[src/rtl/vector_arbiter.sv]
// Round-robin arbiter sharing one RAM-backed vector between two requesters,
// with a watchdog that aborts a vector access whose ready never returns.
module vector_arbiter #(
    parameter int unsigned DATA_WIDTH     = 20,
    parameter int unsigned DATA_COUNT     = 64,
    parameter int unsigned INDEX_WIDTH    = $clog2(DATA_COUNT) + 2,
    parameter int unsigned TIMEOUT_CYCLES = 255
) (
    input  logic                   clk,
    input  logic                   rst_n,
    input  logic [1:0]             rq_get,
    input  logic [1:0]             rq_insert,
    input  logic [INDEX_WIDTH-1:0] rq0_index,
    input  logic [DATA_WIDTH-1:0]  rq0_data_in,
    input  logic [INDEX_WIDTH-1:0] rq1_index,
    input  logic [DATA_WIDTH-1:0]  rq1_data_in,
    output logic [1:0]             ack,
    output logic                   err,
    output logic [DATA_WIDTH-1:0]  rd_data,
    output logic                   owner,
    output logic                   busy,
    output logic [INDEX_WIDTH-1:0] vec_index,
    output logic                   vec_get,
    output logic                   vec_insert,
    output logic [DATA_WIDTH-1:0]  vec_data_in,
    input  logic [DATA_WIDTH-1:0]  vec_data_out,
    input  logic                   vec_ready
);

    localparam int unsigned TIMER_WIDTH = (TIMEOUT_CYCLES > 1) ? $clog2(TIMEOUT_CYCLES) : 1;
    localparam logic [TIMER_WIDTH-1:0] TIMER_LAST = TIMER_WIDTH'(TIMEOUT_CYCLES - 1);

    typedef enum logic [2:0] {
        S_IDLE   = 3'd0,
        S_ISSUE  = 3'd1,
        S_SETTLE = 3'd2,
        S_WAIT   = 3'd3,
        S_ACK    = 3'd4
    } state_e;

    state_e                 state_q, state_d;
    logic                   last_grant_q, last_grant_d;
    logic                   op_ins_q, op_ins_d;
    logic [TIMER_WIDTH-1:0] timer_q, timer_d;
    logic                   owner_q, owner_d;
    logic [1:0]             ack_q, ack_d;
    logic                   err_q, err_d;
    logic [DATA_WIDTH-1:0]  rd_data_q, rd_data_d;
    logic                   busy_q, busy_d;
    logic [INDEX_WIDTH-1:0] vec_index_q, vec_index_d;
    logic                   vec_get_q, vec_get_d;
    logic                   vec_insert_q, vec_insert_d;
    logic [DATA_WIDTH-1:0]  vec_data_in_q, vec_data_in_d;

    logic [1:0] req;
    logic       grant_start;
    logic       grant_port;

    assign req         = rq_get | rq_insert;
    assign grant_start = vec_ready & (|req);

    // On a tie the port that did not win last time gets the vector.
    always_comb begin
        if (&req) begin
            grant_port = ~last_grant_q;
        end else begin
            grant_port = req[1];
        end
    end

    always_ff @(posedge clk or negedge rst_n) begin
        if (!rst_n) begin
            state_q       <= S_IDLE;
            last_grant_q  <= 1'b1;
            op_ins_q      <= 1'b0;
            timer_q       <= '0;
            owner_q       <= 1'b0;
            ack_q         <= '0;
            err_q         <= 1'b0;
            rd_data_q     <= '0;
            busy_q        <= 1'b0;
            vec_index_q   <= '0;
            vec_get_q     <= 1'b0;
            vec_insert_q  <= 1'b0;
            vec_data_in_q <= '0;
        end else begin
            state_q       <= state_d;
            last_grant_q  <= last_grant_d;
            op_ins_q      <= op_ins_d;
            timer_q       <= timer_d;
            owner_q       <= owner_d;
            ack_q         <= ack_d;
            err_q         <= err_d;
            rd_data_q     <= rd_data_d;
            busy_q        <= busy_d;
            vec_index_q   <= vec_index_d;
            vec_get_q     <= vec_get_d;
            vec_insert_q  <= vec_insert_d;
            vec_data_in_q <= vec_data_in_d;
        end
    end

    always_comb begin
        state_d = state_q;
        case (state_q)
            S_IDLE:   if (grant_start) state_d = S_ISSUE;
            S_ISSUE:  state_d = S_SETTLE;
            S_SETTLE: state_d = S_WAIT;
            S_WAIT:   if (vec_ready || (timer_q == TIMER_LAST)) state_d = S_ACK;
            S_ACK:    state_d = S_IDLE;
            default:  state_d = S_IDLE;
        endcase
    end

    // Datapath: latch the winner at grant, pulse the vector op, capture the result.
    always_comb begin
        last_grant_d  = last_grant_q;
        op_ins_d      = op_ins_q;
        timer_d       = timer_q;
        owner_d       = owner_q;
        ack_d         = '0;
        err_d         = err_q;
        rd_data_d     = rd_data_q;
        busy_d        = (state_d != S_IDLE);
        vec_index_d   = vec_index_q;
        vec_get_d     = 1'b0;
        vec_insert_d  = 1'b0;
        vec_data_in_d = vec_data_in_q;
        case (state_q)
            S_IDLE: begin
                if (grant_start) begin
                    owner_d       = grant_port;
                    last_grant_d  = grant_port;
                    op_ins_d      = rq_insert[grant_port];
                    vec_index_d   = grant_port ? rq1_index : rq0_index;
                    vec_data_in_d = grant_port ? rq1_data_in : rq0_data_in;
                    vec_get_d     = ~rq_insert[grant_port];
                    vec_insert_d  = rq_insert[grant_port];
                end
            end
            S_SETTLE: begin
                timer_d = '0;
            end
            S_WAIT: begin
                if (vec_ready) begin
                    err_d = 1'b0;
                    ack_d = owner_q ? 2'b10 : 2'b01;
                    if (!op_ins_q) begin
                        rd_data_d = vec_data_out;
                    end
                end else if (timer_q == TIMER_LAST) begin
                    err_d     = 1'b1;
                    rd_data_d = '0;
                    ack_d     = owner_q ? 2'b10 : 2'b01;
                end else begin
                    timer_d = timer_q + TIMER_WIDTH'(1);
                end
            end
            default: begin
            end
        endcase
    end

    assign ack         = ack_q;
    assign err         = err_q;
    assign rd_data     = rd_data_q;
    assign owner       = owner_q;
    assign busy        = busy_q;
    assign vec_index   = vec_index_q;
    assign vec_get     = vec_get_q;
    assign vec_insert  = vec_insert_q;
    assign vec_data_in = vec_data_in_q;

endmodule

[config.mk]
export PLATFORM = asap7
export DESIGN_NAME = vector_arbiter
export DESIGN_NICKNAME = d
export VERILOG_FILES = /design/src/rtl/vector_arbiter.sv
export SDC_FILE = /design/constraint.sdc
export NUM_CORES = 1
export LEC_CHECK = 0
export ABC_AREA = 1
export BUFFER_PORTS_ARGS = -buffer_cell BUFx4_ASAP7_75t_R
export CAP_MARGIN = 10
export CORE_MARGIN = 1.2
export CORE_UTILIZATION = 40
export CORNER = WC
export CTS_BUF_LIST = BUFx8_ASAP7_75t_R
export CTS_CLUSTER_SIZE = 24
export DETAILED_ROUTE_END_ITERATION = 10
export PLACE_DENSITY = 0.65
export SLEW_MARGIN = 5
export SYNTH_ARGS = -nofsm -noshare
export SYNTH_HDL_FRONTEND = slang
export SYNTH_SLANG_ARGS = --single-unit
export TNS_END_PERCENT = 50
[constraint.sdc]
# times in ps, capacitances in fF
create_clock -name clk -period 1075 [get_ports clk]
set_clock_uncertainty 5 [all_clocks]
set_input_delay 268.75 -clock clk [delete_from_list [all_inputs] [get_ports clk]]
set_output_delay 268.75 -clock clk [all_outputs]
set_load 5 [all_outputs]
# --- After elaboration in Yosys (flattened, before gate mapping) ---
# Index checks and enable logic that the tools add are counted.
word_totals:
  reg_bits: 68
  input_bits: 83
  out_inout_bits: 55
  word_cells: 61
classes:
  addsub: 1
  magnitude_cmp: 1
  n_eq_ne: 7
  n_mux: 24
  n_bitwise: 4
  reduce_logical: 11
ops:
  columns: ["operator", "n"]
  rows:
  - ["$mux 20", 4]
  - ["$mux 8", 3]
  - ["$pmux 8 s2", 1]
  - ["$pmux 3 s4", 1]
  - ["$mux 1", 9]
  - ["$add 8x1->8 const B", 1]
  - ["$eq 8x8->1 const B", 1]
  - ["$mux 2", 4]
  - ["$eq 3x2->1 const B", 2]
  - ["$mux 3", 2]
  - ["$ne 2x2->1 const B", 3]
  - ["$reduce_and 2->1", 3]
  - ["$reduce_and 3->1", 2]
  - ["$reduce_bool 2->1", 2]
  - ["$eq 3x1->1 const B", 1]
  - ["$logic_not 3->1", 1]
  - ["$reduce_bool 3->1", 1]
  - ["$lt 1x2->1 const B", 1]
  - ["$not 1->1", 2]
  - ["$or 2x2->2", 1]
  - ["$reduce_or 2->1", 1]
  - ["$and 1x1->1", 1]
  - ["$logic_or 1x1->1", 1]

# --- Logic depth before layout (Yosys ltp) ---
# Gate-level depths: netlist (run 1).
depth:
  depth_word: 8
  ltp_mapped: 9
  ltp_nobuf: 7

# --- Least setup slack after synthesis (run 1) ---
# No wires, ideal clock.
synth_path:
  path_kind: "input-to-reg"
  startpoint: "input rq_insert[1]"
  endpoint: "register vec_data_in_q[19], in the netlist vec_data_in[19]"
  arrival_time_ps: 475.1
  t_required_ps: 1031.9
  slack_ps: 556.8
  path_stages: 8
  path_buffers: 2
  cell_sequence: "INVx1 NAND2x1 NAND2x1 INVx1 BUFx3 BUFx3 AOI21x1 OAI21x1"
synth_between:
  elab_chain_len: 4
  word_cells_on_any_way: 7
synth_lines:
  columns: ["element", "line", "text"]
  rows:
  - ["from (decl)", "12", "input logic [1:0] rq_insert,"]
  - ["$or 2x2->2 (*)", "59", "assign req = rq_get | rq_insert;"]
  - ["$reduce_and 2->1 or $reduce_or 2->1 (tied branches)", "64, 60", null]
  - ["$mux 1 or $and 1x1->1 (tied branches)", "64, 60", null]
  - ["$mux 20 or $reduce_and 2->1 (tied branches)", null, null]
  - ["to (signal assigned)", "99", "vec_data_in_q <= vec_data_in_d;"]
  - ["to (decl)", "53", "logic [DATA_WIDTH-1:0] vec_data_in_q, vec_data_in_d;"]
# Mark *: on every way between the ends. The rest lies on a longest branch, timed or not.
# A chain may end at the register's enable or synchronous reset.

# --- Final worst setup path (run 1) ---
layout_path:
  startpoint: "input rq_insert[1]"
  endpoint: "register vec_data_in_q[1], in the netlist vec_data_in[1]"
# The elaborated chain is that of the path after synthesis.

==> results of run 1 <==
layer usage:
metal / up-vias / GRT usage, % / share of wire (%)
M7: - / 0 / 0
M6: 0 / 0 / 0
M5: 0 / 3.16 / 5.9
M4: 71 / 4.53 / 12
M3: 234 / 11.8 / 42
M2: 2105 / 15.8 / 39
M1: 1644 / - / -
worst max-delay path, stage by stage:
cell	delay (ps)
BUFx4	35
INVx1	15
NAND2x1	19
OR3x1	57
NAND2x2	84
BUFx5	125
NAND2x1	36
OAI21x1	18
cell usage after synthesis, types with 2 or more instances:
cell / n / area share (%)
NOR2x2: 3 / 0.74
BUFx12f: 2 / 0.89
NAND2x1: 51 / 7.6
AOI21x1: 33 / 6.5
OR3x1: 14 / 2.1
NAND2x2: 5 / 1.2
INVx2: 3 / 0.30
AND2x4: 2 / 0.49
INVx1: 82 / 6.1
BUFx2: 5 / 0.62
AND2x2: 41 / 6.1
OAI21x1: 62 / 12
BUFx6f: 4 / 0.99
NAND3x1: 15 / 4.1
DFFASRHQNx1: 68 / 44
OA21x2: 2 / 0.35
AO21x1: 7 / 1.0
BUFx3: 9 / 1.3
NOR2x1: 11 / 1.6
path summary, 6_finish.rpt:
path / slack [ps] / start / end
max: 433 / rq_insert[1] / vec_data_in[1]
min: 76 / rd_data[9] / rd_data[9]
max reg2reg: 561 / last_grant_q / owner
min reg2reg: 76 / rd_data[9] / rd_data[9]
max in group asynchronous: 713 / rst_n / last_grant_q
min in group asynchronous: 240 / rst_n / rd_data[10]
final cells by class:
class	instances	area share, %
Sequential cell	68	32.9
Inverter	87	5.06
Multi-Input combinational cell	253	34.5
Clock inverter	5	0.354
Tie cell	68	3.80
Timing Repair Buffer	139	18.1
Tap cell	88	3.28
Clock buffer	9	2.01
metrics by stage:
step | area [um^2] | setup slack (ps) | instances
finish | 78.3 | 433 | 717
floorplan | 62.0 | 557 | 496
CTS | 78.3 | 436 | 717
detailed placement | 76.5 | 355 | 703
global placement | 76.5 | 364 | 703
global route | 78.3 | 420 | 717
report_power, final:
part           switching (mW)  internal (mW)
clock network          0.0197         0.0231
registers              0.0131         0.0848
logic                   0.112         0.0716
total                   0.144          0.179
state kept, by name, summed over array words and instances (netlist names), 2 cells and up:
signal / flops
rd_data: 20
vec_data_in: 20
timer_q: 8
vec_index: 8
state_q: 3
ack: 2
kinds of logic (layout without fill, tap and decap cells):
logic type	count (synthesis)	after routing	synth area share [%]
buffers and inverters	107	240	10.5
flip-flops	68	68	43.7
AND/OR/NAND/NOR	148	148	25.3
AO/OA/AOI/OAI	104	104	20.1
other	1	68	0.0741
XOR/XNOR	1	1	0.272
==> results.md, run 1 <==
* Vias in the first global route at 3993
* CTS Buf Count at 9
* Leakage power at 828 nW
* Worst setup EP type: flop
* Resized Gates After CTS at 0
* Mapped Area at 59.0 um^2
* CP Max Fanout at 41
* Grt ovf at 0
* Sequential element share of the synthesized area at 43.7%
* Die ar. at 212 um^2
* M4 wire len at 142 um
* Post-route setup TNS at 0 ps
* Clk sinks at 68
* Arr. time, crit path at 675 ps
* Drt pass-1 iters at 2
* Tightest hold margin at 76.2 ps
* # IOs at 138
* Tmin final at 642 ps
* Cts hold-fix bufs at 0
* Overall Global Routing Usage at 7.09%
* Worst EP required at 1108 ps
* Power, Total at 325 uW
* Worst-path clk slew at 21 ps
* Fin util at 54.5%
* Port buffer count at 137
* Routed WL at 1170 um
* Run status: completed
* Setup violators final at 0
* M3 wire len at 497 um
* Mapped Cells at 429
* Share of cells above drive strength 1 at 34.2%
* Final Hold Fails at 0
* Distinct cells, synth at 29
* Final ANT Viol Nets at 0
* CTS tree: built
* Worst hold path type: reg2reg
* Most frequent cells in the layout: BUFx4, INVx1, DFFASRHQNx1, TIEHIx1, OAI21x1
* M2 WL at 462 um
* Vias per cell at 5.65
* Routed wire per std cell at 1.64 um
* Initial Utilization at 41.1%
* Critical path class: in2reg
* Multi-input logic area at 27.0 um^2
* FF/Latch Area at 25.8 um^2
* Final worst-path cycle share at 59.7%
* Clock Latency Late Sink at 75 ps
* Main synth FF type: DFFASRHQNx1
* Critical Path Source Type: input port
* Vias at 4054
* Die Span Y at 14.6 um
* 1st-iter DRT viols at 156
* Most common cell after layout, fill and taps aside: BUFx4
* Hold depth at 1
* First-pass GRT wire length at 1930 um
* Mean Syn Cell Area at 0.138 um^2
* Max-slew violations at 0
* GPL Wtd Cong at 0.526
* Max-cap check violation count at 0
* # rows at 44
* Fmax at 1560 MHz
* Largest net degree at the start of global routing at 69
* Diode count at 0
* RSZ-0062 raised after global routing: false
* Chip Width at 14.6 um
* Drt drc at 0
* Register bit total from synthesis at 68
* Least-Margin Pin Slew at 248 ps
* Pwr Density at 4140 nW/um^2
* Area Overhead vs Synth at 32.6%
* Syn. warnings at 1
* Post-DP HPWL at 940 um
* Ys async rst share at 100%
* Core Footprint at 144 um^2
* Relative slew slack at 22.5%
* R2R depth at 7
* Number of setup buffers added after CTS at 0
* Htree depth at 3
* Final layout net count at 709
* Fill cells at 778
* Clock tree buffer depth at 2
* Max VDD drop at 1.07 mV
* Root buffer cell: BUFx8
Power figures use the tool's default switching activity.
==> run 2: changes to the inputs <==
--- a/config.mk
+++ b/config.mk
@@ -14,7 +14,7 @@
 export CTS_BUF_LIST = BUFx8_ASAP7_75t_R
 export CTS_CLUSTER_SIZE = 24
 export DETAILED_ROUTE_END_ITERATION = 10
-export PLACE_DENSITY = 0.65
+export PLACE_DENSITY = 0.68
 export SLEW_MARGIN = 5
 export SYNTH_ARGS = -nofsm -noshare
 export SYNTH_HDL_FRONTEND = slang
==> constraint.sdc (replaced) <==
# times in ps, capacitances in fF
create_clock -name clk -period 560 [get_ports clk]
set_clock_uncertainty 5 [all_clocks]
set_input_delay 140 -clock clk [delete_from_list [all_inputs] [get_ports clk]]
set_output_delay 140 -clock clk [all_outputs]
set_load 5 [all_outputs]
==> results.md, run 2 (same netlist as run 1, synthesis figures left out) <==
* Run status: completed (unchanged)
* Max-slew violations at 0 (unchanged)
* Port buffer count at 137 (unchanged)
* Dpl ws at 71.8 ps (was 355 ps)
* Clk sinks at 68 (unchanged)
* Internal power at 357 uW (was 179 uW)
* 1st-iter DRT viols at 89 (was 156)
* Final worst-path cycle share at 77.7%
* Drt drc at 0 (unchanged)
* Post-route setup TNS at 0 ps (unchanged)
* Chip Width at 14.6 um (unchanged)
* CTS tree: built (unchanged)
* Clock Latency Late Sink at 75 ps (about the same)
* Worst setup EP type: flop (unchanged)
* Final layout net count at 715 (was 709)
* Most frequent cells in the layout: BUFx4, INVx1, DFFASRHQNx1, TIEHIx1, OAI21x1 (unchanged)
* # rows at 44 (unchanged)
* Htree depth at 3 (unchanged)
* RSZ-0062 raised after global routing: false (unchanged)
* Drt pass-1 iters at 3 (was 2)
* CTS Buf Count at 9 (unchanged)
* Resized Gates After CTS at 0 (unchanged)
* Routed wire per std cell at 1.63 um (was 1.64 um)
* Clock tree buffer depth at 2 (unchanged)
* Most common cell after layout, fill and taps aside: BUFx4 (unchanged)
* Cts hold-fix bufs at 0 (unchanged)
* Clk pwr share at 14.8% (was 13.2%)
* Largest net degree at the start of global routing at 54 (was 69)
* Psw at 282 uW (was 144 uW)
* Worst hold path type: reg2reg (unchanged)
* Tmin final at 435 ps
* Fill cells at 794 (was 778)
* Non-filler instance count after layout at 725 (was 717)
* Max VDD drop at 2.23 mV (was 1.07 mV)
* Die Span Y at 14.6 um (unchanged)
* Routed WL at 1180 um (was 1170 um)
* Tightest hold margin at 75.7 ps (was 76.2 ps)
* Critical path class: reg2reg (was in2reg)
* Vias in the first global route at 4139 (was 3993)
* Arr. time, crit path at 470 ps (was 675 ps)
* Root buffer cell: BUFx8 (unchanged)
* First-pass GRT wire length at 1980 um (was 1930 um)
* Setup ws final at 125 ps (was 433 ps)
* Critical Path Source Type: flop (was input port)
* Fmax at 2300 MHz
* Vias per cell at 5.76 (was 5.65)
* Worst-path clk slew at 22 ps (was 21 ps)
* Area Overhead vs Synth at 34.4% (was 32.6%)
* Leakage power at 850 nW (was 828 nW)
* Final ANT Viol Nets at 0 (unchanged)
* # IOs at 138 (unchanged)
* Pwr Density at 8060 nW/um^2 (was 4140 nW/um^2)
* Logic pwr share at 55.8% (was 56.6%)
* Worst EP required at 595 ps (was 1108 ps)
* Sequential share of power at 29.4% (was 30.2%)
* Share of cells above drive strength 1 at 35.0% (was 34.2%)
* Initial Utilization at 41.1% (unchanged)
* Relative slew slack at 39.1% (was 22.5%)
* Switching share of power at 44.1% (was 44.5%)
* Overall Global Routing Usage at 7.19% (was 7.09%)
* Setup violators final at 0 (unchanged)
* Diode count at 0 (unchanged)
* GPL Wtd Cong at 0.536 (was 0.526)
* Number of setup buffers added after CTS at 0 (unchanged)
* Die ar. at 212 um^2 (unchanged)
* Max-cap check violation count at 0 (unchanged)
* Post-DP HPWL at 980 um (was 940 um)
* Grt ovf at 0 (unchanged)
* Dpl cells at 709 (was 703)
* Power, Total at 640 uW (was 325 uW)
* CP Max Fanout at 12 (was 41)
* Core Footprint at 144 um^2 (unchanged)
* Final Hold Fails at 0 (unchanged)
* Vias at 4179 (was 4054)
* Least-Margin Pin Slew at 195 ps (was 248 ps)
run 2: cell count changes in the layout (fill, tap and decap cells not counted):
cell	before	now
BUFx8	9	11
INVx3	1	2
BUFx3	0	3
BUFx2	1	2
INVx2	6	4
INVx5	1	2
BUFx5	1	0
BUFx6f	0	3
run 2: per-layer routing:
layer / vias up / global-route usage [%] / routed length (um)
M1: 1659 / - / -
M2: 2232 / 15.6 / 458
M3: 225 / 12.9 / 531
M4: 63 / 4.51 / 140
M5: 0 / 2.52 / 53
M6: 0 / 0 / 0
M7: - / 0 / 0
run 2: metrics by stage:
step	utilization (%)	instance area, um^2
2_1_floorplan	-	62.0
4_1_cts	55.2	79.4
3_5_place_dp	53.7	77.1
6_report	55.2	79.4
5_1_grt	55.2	79.4
3_3_place_gp	53.7	77.1
run 2: final timing paths:
check,from,to,slack [ps],cells past startpoint
max,timer_q[0],rd_data[19],125,7
min,rd_data[6],rd_data[6],76,1
max reg2reg,timer_q[0],rd_data[19],125,7
min reg2reg,rd_data[6],rd_data[6],76,1
max in group asynchronous,rst_n,rd_data[14],318,2
min in group asynchronous,rst_n,rd_data[6],99,1
run 2: power groups by stage:
stage	combinational, mW	clock, mW	sequential [mW]
after global placement	0.357	0	0.190
final	0.357	0.0948	0.188
after detailed placement	0.360	0	0.190
after global routing	0.376	0.100	0.191
after CTS	0.361	0.0958	0.189
after floorplan	0.272	0	0.185
run 2: cell type report:
type,instances,area (um^2),share of cell area (%)
inverters,87,3.97,5.00
multi-input cells,253,27.0,34.0
repair buffers,145,14.8,18.7
tie cells,68,2.97,3.75
flip-flops and latches,68,25.8,32.5
well taps,88,2.57,3.23
clock inverters,5,0.335,0.422
clock buffers,11,1.92,2.42
run 2: critical path, stage by stage, from the launching register on:
cell	delay (ps)
DFFASRHQNx1	146
INVx5	25
NOR2x2	17
NAND2x1	25
OAI21x1	29
NAND2x2	53
NOR2x2	63
OAI21x1	31
==> run 3: changes to the inputs <==
--- a/config.mk
+++ b/config.mk
@@ -5,7 +5,7 @@
 export SDC_FILE = /design/constraint.sdc
 export NUM_CORES = 1
 export LEC_CHECK = 0
-export ABC_AREA = 1
+export ABC_AREA = 0
 export BUFFER_PORTS_ARGS = -buffer_cell BUFx4_ASAP7_75t_R
 export CAP_MARGIN = 10
 export CORE_MARGIN = 1.2
@@ -14,7 +14,7 @@
 export CTS_BUF_LIST = BUFx8_ASAP7_75t_R
 export CTS_CLUSTER_SIZE = 24
 export DETAILED_ROUTE_END_ITERATION = 10
-export PLACE_DENSITY = 0.68
+export PLACE_DENSITY = 0.66
 export SLEW_MARGIN = 5
 export SYNTH_ARGS = -nofsm -noshare
 export SYNTH_HDL_FRONTEND = slang
==> constraint.sdc (replaced) <==
# times in ps, capacitances in fF
create_clock -name clk -period 420 [get_ports clk]
set_clock_uncertainty 5 [all_clocks]
set_input_delay 105 -clock clk [delete_from_list [all_inputs] [get_ports clk]]
set_output_delay 105 -clock clk [all_outputs]
set_load 5 [all_outputs]
==> results.md, run 3 <==
* 1st-iter DRT viols at 67 (was 89)
* Top-count cell post-synth: DFFASRHQNx1 (was INVx1)
* Routed wire per std cell at 1.86 um (was 1.63 um)
* First-pass GRT wire length at 1970 um (was 1980 um)
* Root buffer cell: BUFx8 (unchanged)
* Largest net degree at the start of global routing at 41 (was 54)
* Vias per cell at 6.39 (was 5.76)
* Sequential element share of the synthesized area at 47.5% (was 43.7%)
* Post-DP HPWL at 945 um (was 980 um)
* GPL Wtd Cong at 0.523 (was 0.536)
* Pwr Density at 12400 nW/um^2 (was 8060 nW/um^2)
* Syn. warnings at 1 (unchanged)
* Post-synth top area share at 47.5% (was 43.7%)
* # IOs at 138 (unchanged)
* Reg-to-reg critical path endpoint: rd_data[6] (was rd_data[19])
* Most common cell after layout, fill and taps aside: BUFx4 (unchanged)
* Drt drc at 0 (unchanged)
* Clock Latency Late Sink at 75 ps (about the same)
* Die Span Y at 14.0 um (was 14.6 um)
* # rows at 42 (was 44)
* Worst hold path type: in2async (was reg2reg)
* CTS tree: built (unchanged)
* Slowest-stage cell, CP: DFFASRHQNx1 (unchanged)
* Critical-path cell list: OR3x1, OR5x1, AO21x2, AO32x1 (was INVx5, NOR2x2, NAND2x1, OAI21x1, NAND2x2, NOR2x2, OAI21x1)
* Htree depth at 3 (unchanged)
* CTS Buf Count at 9 (unchanged)
* Core Footprint at 131 um^2 (was 144 um^2)
* Max-cap check violation count at 0 (unchanged)
* Max-slew violations at 0 (unchanged)
* Worst EP required at 480 ps (was 595 ps)
* Power, Total at 915 uW (was 640 uW)
* Overall Global Routing Usage at 7.83% (was 7.19%)
* Ys async rst share at 100% (unchanged)
* Run status: completed (unchanged)
* Worst-path clk slew at 22 ps (about the same)
* Drt pass-1 iters at 4 (was 3)
* Setup violators final at 0 (unchanged)
* Final layout net count at 659 (was 715)
* Post-route setup TNS at 0 ps (unchanged)
* Top delay family on crit path: simple AND/OR/NAND/NOR gates (unchanged)
* Vias at 4250 (was 4179)
* Most frequent cells in the layout: BUFx4, DFFASRHQNx1, TIEHIx1 (was BUFx4, INVx1, DFFASRHQNx1, TIEHIx1, OAI21x1)
* Tightest hold margin at 51.4 ps (was 75.7 ps)
* Grt ovf at 0 (unchanged)
* Largest stage delay, worst path at 101 ps (was 146 ps)
* Chip Width at 14.0 um (was 14.6 um)
* Clock tree buffer depth at 2 (unchanged)
* Fmax at 2590 MHz (was 2300 MHz)
* Critical path class: reg2reg (unchanged)
* Number of setup buffers added after CTS at 0 (unchanged)
* Non-filler instance count after layout at 665 (was 725)
* Worst setup EP type: flop (unchanged)
* Main synth FF type: DFFASRHQNx1 (unchanged)
* Mapped Cells at 389 (was 429)
* Mean Syn Cell Area at 0.140 um^2 (was 0.138 um^2)
* Post-synth top cells: DFFASRHQNx1, AO21x1, INVx1, OA21x2, OA211x2 (was INVx1, DFFASRHQNx1, OAI21x1, NAND2x1, AND2x2)
* Final ANT Viol Nets at 0 (unchanged)
* Resized Gates After CTS at 0 (unchanged)
* Area Overhead vs Synth at 35.8% (was 34.4%)
* Max VDD drop at 4.01 mV (was 2.23 mV)
* Final worst-path cycle share at 92.1% (was 77.7%)
* Leakage power at 776 nW (was 850 nW)
* Distinct cells, synth at 27 (was 29)
* RSZ-0062 raised after global routing: false (unchanged)
* Area leader, netlist: DFFASRHQNx1 (unchanged)
* Critical Path Source Type: flop (unchanged)
* Mapped Area at 54.3 um^2 (was 59.0 um^2)
* Vias in the first global route at 4071 (was 4139)
* Die ar. at 197 um^2 (was 212 um^2)
* Synth area leaders: DFFASRHQNx1, AO21x1, OA211x2, OA21x2, AO32x1 (was DFFASRHQNx1, OAI21x1, NAND2x1, AOI21x1, AND2x2)
* Arr. time, crit path at 447 ps (was 470 ps)
* Initial Utilization at 41.4% (was 41.1%)
* Worst R2R Start: timer_q[4] (was timer_q[0])
* Diode count at 0 (unchanged)
* Relative slew slack at 51.6% (was 39.1%)
* Clk sinks at 68 (unchanged)
* Final Hold Fails at 0 (unchanged)
* Flop-to-flop setup slack at 33 ps (was 125 ps)
* Register bit total from synthesis at 68 (unchanged)
* CP Max Fanout at 20 (was 12)
* Cts hold-fix bufs at 0 (unchanged)
* Tmin final at 387 ps (was 435 ps)
* WP buf/inv at 0 (was 1)
* Share of cells above drive strength 1 at 46.5% (was 35.0%)
* Port buffer count at 137 (unchanged)
* R2R depth at 4 (was 7)
* Dpl cells at 649 (was 709)
* Least-Margin Pin Slew at 155 ps (was 195 ps)
* Routed WL at 1240 um (was 1180 um)
[run 3: cell count changes after synthesis, sizes merged, moves of 32 or more]
cell,delta
OA21,+32
OAI21,-56
AO21,+58
NAND2,-49
BUF,+32
AND2,-40
[run 3: stage by stage]
step / setup WS, ps / area, um^2 / util (%)
floorplan: 12.6 / 57.2 / -
global placement: 19.1 / 71.5 / 54.5
detailed placement: 9.21 / 71.5 / 54.5
CTS: 35.1 / 73.7 / 56.3
global route: 22.0 / 73.7 / 56.3
finish: 33.4 / 73.7 / 56.3
[run 3: power breakdown]
group | total, mW | switching (mW) | internal (mW)
clock network | 0.126 | 0.0540 | 0.0721
logic | 0.511 | 0.264 | 0.246
registers | 0.278 | 0.0384 | 0.239
total | 0.915 | 0.357 | 0.558
[run 3: how the worst max path moves through the flow]
| stage | to | cells after the start | startpoint | slack [ps] |
|---|---|---|---|---|
| 2_1_floorplan | rd_data[0] | 6 | timer_q[2] | 13 |
| 3_3_place_gp | vec_data_in[13] | 6 | rq_insert[1] | 19 |
| 3_5_place_dp | vec_index[6] | 6 | rq_insert[1] | 9 |
| 4_1_cts | rd_data[10] | 4 | timer_q[4] | 35 |
| 5_1_grt | rd_data[6] | 4 | timer_q[4] | 22 |
| 6_report | rd_data[6] | 4 | timer_q[4] | 33 |
[run 3: area by class of cell]
type / instances / area (um^2)
clock buffers: 11 / 1.92
inverters: 66 / 3.76
tie cells: 68 / 2.97
repair buffers: 161 / 16.1
clock inverters: 5 / 0.321
flip-flops and latches: 68 / 25.8
well taps: 84 / 2.45
multi-input cells: 202 / 20.4
fillers: 709 / 57.3
[run 3: routing by layer]
layer  up-vias  share of wire (%)  global-route usage, %  wire [um]
M6           0                  0                      0          0
M3         304                 44                   14.0        546
M2        2258                 37                   16.9        455
M5           0                4.4                   2.86         55
M1        1628                  -                      -          -
M4          60                 15                   5.08        183
M7           -                  0                      0          0
[run 3: kinds of logic after synthesis]
group                  synth area share, %
other                               0.0806
buffers and inverters                 14.8
DFF                                   47.5
and+or+nand+nor                       6.48
AOI/OAI and AO/OA                     31.2
